[src/rtl/apb_intercon_rr.sv]
// Multi-master to multi-slave APB interconnect. Masters are granted in round-robin order,
// and each grant is held for one full SETUP/ACCESS transfer with registered address/data.
module apb_intercon_rr #(
   parameter int BUS_WIDTH    = 16,
   parameter int DATA_WIDTH   = 16,
   parameter int MASTER_PORTS = 4,
   parameter int ADDR_MSB     = 7,
   parameter int ADDR_LSB     = 4,
   parameter int SLAVE_PORTS  = 16,
   parameter int TIMEOUT      = 255
) (
   input  logic                               clk,
   input  logic                               reset,
   input  logic [MASTER_PORTS*BUS_WIDTH-1:0]  S_PADDR,
   input  logic [MASTER_PORTS-1:0]            S_PWRITE,
   input  logic [MASTER_PORTS-1:0]            S_PSELx,
   input  logic [MASTER_PORTS-1:0]            S_PENABLE,
   input  logic [MASTER_PORTS*DATA_WIDTH-1:0] S_PWDATA,
   output logic [MASTER_PORTS*DATA_WIDTH-1:0] S_PRDATA,
   output logic [MASTER_PORTS-1:0]            S_PREADY,
   output logic [MASTER_PORTS-1:0]            S_PSLVERR,
   output logic [BUS_WIDTH-1:0]               M_PADDR,
   output logic                               M_PWRITE,
   output logic [SLAVE_PORTS-1:0]             M_PSELx,
   output logic                               M_PENABLE,
   output logic [DATA_WIDTH-1:0]              M_PWDATA,
   input  logic [SLAVE_PORTS*DATA_WIDTH-1:0]  M_PRDATA,
   input  logic [SLAVE_PORTS-1:0]             M_PREADY,
   input  logic [SLAVE_PORTS-1:0]             M_PSLVERR,
   output logic [MASTER_PORTS-1:0]            GRANT,
   output logic [1:0]                         state_dbg
);

   // Handshake: on the master side S_PSELx is the request (valid), held until the master
   // sees its S_PREADY lane, which pulses for exactly the completing ACCESS cycle. On the
   // slave side a transfer is SETUP then ACCESS, ending in the cycle the selected slave
   // raises M_PREADY, or early with an error on an unmapped address or a timeout.

   localparam int MW = (MASTER_PORTS > 1) ? $clog2(MASTER_PORTS) : 1;
   localparam int IW = ADDR_MSB - ADDR_LSB + 1;
   localparam int CW = (TIMEOUT > 1) ? $clog2(TIMEOUT) : 1;
   localparam logic [CW-1:0] TO_LAST = (TIMEOUT > 0) ? CW'(TIMEOUT - 1) : '0;

   typedef enum logic [1:0] {IDLE = 2'd0, SETUP = 2'd1, ACCESS = 2'd2} state_t;

   state_t          state;
   logic [MW-1:0]   last;
   logic [MW-1:0]   gidx;
   logic [IW-1:0]   sidx;
   logic            mapped;
   logic [CW-1:0]   cnt;

   logic                    found;
   logic [MW-1:0]           cand;
   logic [MW-1:0]           win;
   logic [MASTER_PORTS-1:0] win_grant;
   logic [BUS_WIDTH-1:0]    win_addr;
   logic                    win_write;
   logic [DATA_WIDTH-1:0]   win_wdata;
   logic [IW-1:0]           win_sidx;
   logic                    win_mapped;
   logic [SLAVE_PORTS-1:0]  win_sel;

   logic                    sel_rdy;
   logic                    sel_err;
   logic [DATA_WIDTH-1:0]   sel_data;
   logic                    timed_out;
   logic                    done;
   logic                    resp_err;
   logic [DATA_WIDTH-1:0]   resp_data;

   logic unused_penable;
   assign unused_penable = ^S_PENABLE;
   assign state_dbg = state;

   // Search starts one past the last owner, so a master that just finished yields to others.
   always_comb begin
      found = 1'b0;
      cand  = '0;
      win   = last;
      for (int i = 1; i <= MASTER_PORTS; i++) begin
         cand = MW'((int'(last) + i) % MASTER_PORTS);
         if (!found && S_PSELx[cand]) begin
            found = 1'b1;
            win   = cand;
         end
      end
      win_grant = '0;
      win_addr  = '0;
      win_write = 1'b0;
      win_wdata = '0;
      for (int m = 0; m < MASTER_PORTS; m++) begin
         if (win == MW'(m)) begin
            win_grant[m] = 1'b1;
            win_addr     = S_PADDR[m*BUS_WIDTH +: BUS_WIDTH];
            win_write    = S_PWRITE[m];
            win_wdata    = S_PWDATA[m*DATA_WIDTH +: DATA_WIDTH];
         end
      end
      win_sidx   = win_addr[ADDR_MSB:ADDR_LSB];
      win_mapped = (int'(win_sidx) < SLAVE_PORTS);
      win_sel    = '0;
      for (int j = 0; j < SLAVE_PORTS; j++) begin
         win_sel[j] = (win_sidx == IW'(j));
      end
   end

   always_comb begin
      sel_rdy  = 1'b0;
      sel_err  = 1'b0;
      sel_data = '0;
      for (int j = 0; j < SLAVE_PORTS; j++) begin
         if (sidx == IW'(j)) begin
            sel_rdy  = M_PREADY[j];
            sel_err  = M_PSLVERR[j];
            sel_data = M_PRDATA[j*DATA_WIDTH +: DATA_WIDTH];
         end
      end
      timed_out = (TIMEOUT != 0) && (cnt == TO_LAST);
      done      = !mapped || sel_rdy || timed_out;
      if (!mapped || (!sel_rdy && timed_out)) begin
         resp_err  = 1'b1;
         resp_data = '0;
      end else begin
         resp_err  = sel_err;
         resp_data = sel_data;
      end
   end

   always_comb begin
      S_PREADY  = '0;
      S_PSLVERR = '0;
      S_PRDATA  = '0;
      if (state == ACCESS) begin
         for (int m = 0; m < MASTER_PORTS; m++) begin
            if (gidx == MW'(m)) begin
               S_PREADY[m]                         = done;
               S_PSLVERR[m]                        = resp_err;
               S_PRDATA[m*DATA_WIDTH +: DATA_WIDTH] = resp_data;
            end
         end
      end
   end

   always_ff @(posedge clk) begin
      if (reset) begin
         state     <= IDLE;
         last      <= MW'(MASTER_PORTS - 1);
         gidx      <= '0;
         sidx      <= '0;
         mapped    <= 1'b0;
         cnt       <= '0;
         M_PADDR   <= '0;
         M_PWRITE  <= 1'b0;
         M_PWDATA  <= '0;
         M_PSELx   <= '0;
         M_PENABLE <= 1'b0;
         GRANT     <= '0;
      end else begin
         case (state)
            IDLE: begin
               if (found) begin
                  gidx     <= win;
                  GRANT    <= win_grant;
                  M_PADDR  <= win_addr;
                  M_PWRITE <= win_write;
                  M_PWDATA <= win_wdata;
                  sidx     <= win_sidx;
                  mapped   <= win_mapped;
                  M_PSELx  <= win_sel;
                  state    <= SETUP;
               end
            end
            SETUP: begin
               M_PENABLE <= 1'b1;
               cnt       <= '0;
               state     <= ACCESS;
            end
            ACCESS: begin
               if (done) begin
                  last      <= gidx;
                  GRANT     <= '0;
                  M_PSELx   <= '0;
                  M_PENABLE <= 1'b0;
                  state     <= IDLE;
               end else begin
                  cnt <= cnt + CW'(1);
               end
            end
            default: state <= IDLE;
         endcase
      end
   end

endmodule

[config.mk]
export PLATFORM = asap7
export DESIGN_NAME = apb_intercon_rr
export DESIGN_NICKNAME = d
export VERILOG_FILES = /design/src/rtl/apb_intercon_rr.sv
export SDC_FILE = /design/constraint.sdc
export NUM_CORES = 1
export LEC_CHECK = 0
export ABC_AREA = 1
export ABC_CLOCK_PERIOD_IN_PS = 1610
export BUFFER_PORTS_ARGS = -buffer_cell BUFx2_ASAP7_75t_R
export CAP_MARGIN = 25
export CORE_AREA = 1.2 1.2 17.8 18
export CORNER = WC
export DETAILED_ROUTE_END_ITERATION = 6
export DIE_AREA = 0 0 19 19.2
export HOLD_SLACK_MARGIN = 3.0
export PLACE_DENSITY = 0.84
export SYNTH_ARGS = -nofsm -noshare
export SYNTH_HDL_FRONTEND = slang
export SYNTH_SLANG_ARGS = --single-unit
[constraint.sdc]
# times in ps, capacitances in fF
create_clock -name clk -period 1610 [get_ports clk]
set_input_delay 322 -clock clk [delete_from_list [all_inputs] [get_ports clk]]
set_output_delay 322 -clock clk [all_outputs]
set_load 1 [all_outputs]
* Yosys cells after proc, flatten, opt, wreduce, memory -nomap -nowiden
Cells that the tools add are included.
W data, S select, Z words.
** Word-level totals
- Flip-flop bits (word level) :: 73
- Input port bits :: 430
- Output and inout port bits :: 128
- Logic and storage cells :: 198
** Operators by class
- Add/sub/neg operators :: 5
- Magnitude comparators :: 4
- Equal/unequal tests :: 42
- Multiplexer cells :: 110
- Reduce and logical (&&, ||, !) cells :: 25
** Operator list (count)
- $mux W16 :: 31
- $eq A4 B4 Y1 const B :: 16
- $mux W64 :: 1
- $mux W1 :: 58
- $eq A4 B3 Y1 const B :: 8
- $pmux W16 S2 :: 1
- $eq A4 B2 Y1 const B :: 4
- $mux W4 :: 4
- $pmux W8 S2 :: 1
- $lt A2 B3 Y1 const B :: 4
- $mux W2 :: 6
- $eq A2 B2 Y1 const B :: 5
- $reduce_and A2 Y1 :: 5
- $add A8 B1 Y8 const B :: 1
- $bmux W1 S2 :: 4
- $eq A4 B1 Y1 const B :: 2
- $eq A8 B8 Y1 const B :: 1
- $logic_not A4 Y1 :: 2
- $mux W8 :: 1
- $pmux W4 S2 :: 1
- $eq A2 B1 Y1 const B :: 3
- $logic_not A2 Y1 :: 3
- $ne A2 B2 Y1 const B :: 3
- $pmux W2 S3 :: 1
- other kinds (8) :: 20

* Logic depth before layout (Yosys ltp)
- Depth after elaboration :: 23
- Depth in mapped cells :: 17
- Depth with buffers taken out :: 17

* Worst setup path after synthesis
OpenSTA, ideal clock, no wires.
- Path type :: input port to output port
- Start point :: input port M_PREADY[3]
- End point :: output port S_PRDATA[11]
- Arrival :: 688.9 ps
- Data required time :: 1288.0 ps
- Path slack :: 599.1 ps
- Stages :: 13
- Buffers on the path :: 1
- Path through :: AND3x1 -> NOR2x1 -> NAND2x1 -> OAI21x1 -> NAND3x1 -> AOI21x1 -> AOI21x1 -> NOR2x1 -> AO21x1 -> BUFx3 -> INVx3 -> OAI21x1 -> NOR2x1
** Between the ends
- Word-level cells in the longest chain between the ends :: 19
** RTL lines
- start: declaration :: line 28 : input logic [SLAVE_PORTS-1:0] M_PREADY,
- $mux W1 (13 in a row) :: line 113 : if (sidx == IW'(j)) begin
- $logic_not A1 Y1 :: line 121 : if (!mapped || (!sel_rdy && timed_out)) begin
- $logic_and A1 B1 Y1 :: line 121
- $logic_or A1 B1 Y1 :: line 121
- $mux W16 :: line 121
- $mux W16 :: line 136 : if (gidx == MW'(m)) begin
- $mux W64 :: line 134 : if (state == ACCESS) begin
- end: declaration :: line 19 : output logic [MASTER_PORTS*DATA_WIDTH-1:0] S_PRDATA,
No other way between the ends.

==> results.cfg <==
[critical_path]
critPathMaxFanout = 25
worstReg2RegEnd = M_PSELx[3]
required_ps = 1288
cp_top_family = simple AND/OR/NAND/NOR gates
crit_path_start_kind = flip-flop
reg2reg_slack_ps = 746
worstPathArrival_ps = 1029
path_cells = NOR2x1 -> AND2x2 -> INVx1 -> BUFx2 -> OA21x2 -> INVx1 -> AOI21x1 -> NOR2x1 -> AO21x2 -> BUFx3 -> NOR3x1 -> BUFx2
slowest_delay_ps = 135
crit_slowest_cell = NOR2x1
r2r_cells = 12
critical_path_class = flip-flop to primary output
endpoint_kind = primary output
path_buf_inv = 5
reg2reg_from = M_PADDR[6]

[synthesis]
seq_area_frac_synth_pct = 16.66
ys_types = 33
synth_compound_area_share_pct = 38.28
synth_top_area_cell = DFFHQNx1
yosys.area.top_type_share_pct = 16.66
synthAdderAreaFrac_pct = 0
synth_xor_area_share_pct = 0.9295
synth_area_um2 = 120.8
synth-seq-cells = 69
yosys_warnings = 1
ys_top_cells_by_area = DFFHQNx1, AOI21x1, NOR2x1
netlist_instances = 1084
synthArstFlopShare_pct = 0
synth.avg_cell_area_um2 = 0.1114
ys.flop_type = DFFHQNx1
syn_nets = 1514
synth-simple-area-share_pct = 34.63
synth_comb_area_leader = compound AO/OA/AOI/OAI gates

[timing]
fmax_mhz = 740.3
rsz0062_at_grt = false
finalCritPeriodShare_pct = 83.91
fin_crit_ps = 1351
slew_headroom_pct = 17.46
setup_viol = 0
slew_viol_final = 0
tns_ps = 0
hold_viol = 0
max_slew.worst_pin.slew_ps = 264.1
fin_skew_ps = 6.906
finalWorstSetupSlack_ps = 259.1

[finish]
diodes = 0
finalNetCount = 2023
multiInputGateArea_um2 = 89.20
finish.instance_area_um2 = 162.8
layout.filler_cells = 1476
layout-drive-gt1-share_pct = 46.43
final-instance-count-excl-fill = 1720
regArea_um2 = 20.12
synthToLayoutAreaGrowth_pct = 34.79

[detailed_routing]
viasPerCell = 7.255
routed_wl_mm = 4.499
vias = 12480
first_iter_violations = 298
drc = 0
wl_per_cell_um = 2.616
detail-route-antenna-nets = 0
dr.pass1.iters = 4

[floorplanning]
row_count = 61
dieArea_um2 = 364.8
die_w_um = 19
core-area_um2 = 272.2
io_pins = 558
initial_utilization_pct = 44.38
die_h_um = 19.20

[power_and_ir_drop]
p_clk_share_pct = 10.5
power.leakage_uw = 1.969
p_total_uw = 337.2
p_per_area_nw_per_um2 = 2071
combPwrFrac_pct = 71.2
p_sw_uw = 162.1
intPower_uw = 173.1
ir_worst_vdd_v = 0.001271
power_frac_seq_pct = 18.3
p_sw_share_pct = 48.07

[cts]
cts-resized-gates = 0
cts_buffer_depth = 2
clock_sinks = 69
clk_latency_ps = 93
clkTransAtPathRegs_ps = 34
cts_setup_buffers = 0
cts_tree = built
htree_levels = 3
cts_buffers = 9
cts_root_buf = BUFx4
postCtsHoldBufs = 0

[grt]
grt_start_max_net_pins = 43
gr-total-overflow = 0
grt_usage_pct = 14.14
grt_pass1_vias = 11640
grt_pass1_wl_mm = 6.471

[hold_path]
worstHoldStart = mapped
hold_depth = 1
hold_class = flip-flop to flip-flop
holdPathEnd = mapped

[place]
dp_slack_ps = 365.3
post_dp_cell_area_um2 = 160.2
dpl.cell_count = 1702
gp_congestion = 0.5930
io_buffer_count = 553
dp.final_hpwl_mm = 3.772

[outcome]
outcome = completed

[run]
drv_cap = 0
-- worst max path at each step --
stage | startpoint | to | slack [ps] | cells after the start
finish | M_PADDR[6] | S_PRDATA[32] | 259 | 12
global route | M_PADDR[6] | S_PRDATA[32] | 220 | 12
CTS | M_PADDR[6] | S_PRDATA[32] | 256 | 12
detailed placement | M_PADDR[6] | S_PRDATA[35] | 365 | 12
global placement | M_PADDR[6] | S_PRDATA[32] | 373 | 12
floorplan | M_PREADY[3] | S_PRDATA[11] | 599 | 13
-- cells by family after synthesis --
logic type,count (synthesis)
xor+xnor,7
buf+inv,199
flops,69
compound gates,406
simple gates,403
-- cells in the final DEF, fill, tap and decap left out, drive strengths merged, types with 13 or more instances in the layout --
master / Yosys / final
AND2: 28 / 28
AND3: 37 / 37
AO21: 103 / 103
AO22: 38 / 38
AO32: 13 / 13
AOI21: 88 / 88
AOI221: 17 / 17
BUF: 76 / 588
DFFHQN: 69 / 69
INV: 123 / 125
NAND2: 100 / 100
NAND3: 15 / 15
NOR2: 121 / 121
NOR3: 58 / 58
OA21: 71 / 71
OAI21: 48 / 48
OR3: 26 / 26
-- flip-flops by register name, summed over array words and instances, names as in the netlist --
signal     count
cnt            8
M_PWRITE       1
M_PWDATA      16
state_dbg      2
M_PSELx       16
last           2
M_PADDR       16
gidx           2
M_PENABLE      1
mapped         1
GRANT          4
-- Yosys cell counts, drive strengths merged (15+ instances only) --
master / number
AO21: 103
NOR2: 121
AO22: 38
NOR3: 58
OR3: 26
NAND3: 15
AOI21: 88
OAI21: 48
AND3: 37
AND2: 28
INV: 123
DFFHQN: 69
AOI221: 17
NAND2: 100
OA21: 71
BUF: 76
-- layout make-up --
class                           count  share of cell area [%]
Sequential cell                    69                   12.36
Multi-Input combinational cell    816                   54.79
Tap cell                          122                   2.185
Timing Repair Buffer              574                   25.80
Inverter                          123                   3.466
Clock inverter                      2                  0.1164
Clock buffer                       14                   1.281
-- power by group through the flow --
stage	clock network, µW	registers (µW)	logic [µW]
3_5_place_dp	0	63.4	239
6_report	35.4	61.7	240
2_1_floorplan	0	61.4	193
3_3_place_gp	0	63.3	236
4_1_cts	35.8	61.7	240
5_1_grt	37.0	62.2	251
-- metrics by stage --
step           util [%]  hold WS [ps]
6_report          59.82         86.51
3_3_place_gp      58.88         85.28
5_1_grt           59.82         90.08
2_1_floorplan         -         82.58
3_5_place_dp      58.88         86.06
4_1_cts           59.71         86.18
-- per-layer routing --
metal	up-vias	routed length, µm	GRT usage [%]
M7	-	0	0
M6	0	2	0
M5	8	360	6.355
M4	293	760	8.992
M3	1141	2003	27.47
M2	6272	1372	26.92
M1	4765	-	-
Power figures use the tool's default switching activity.
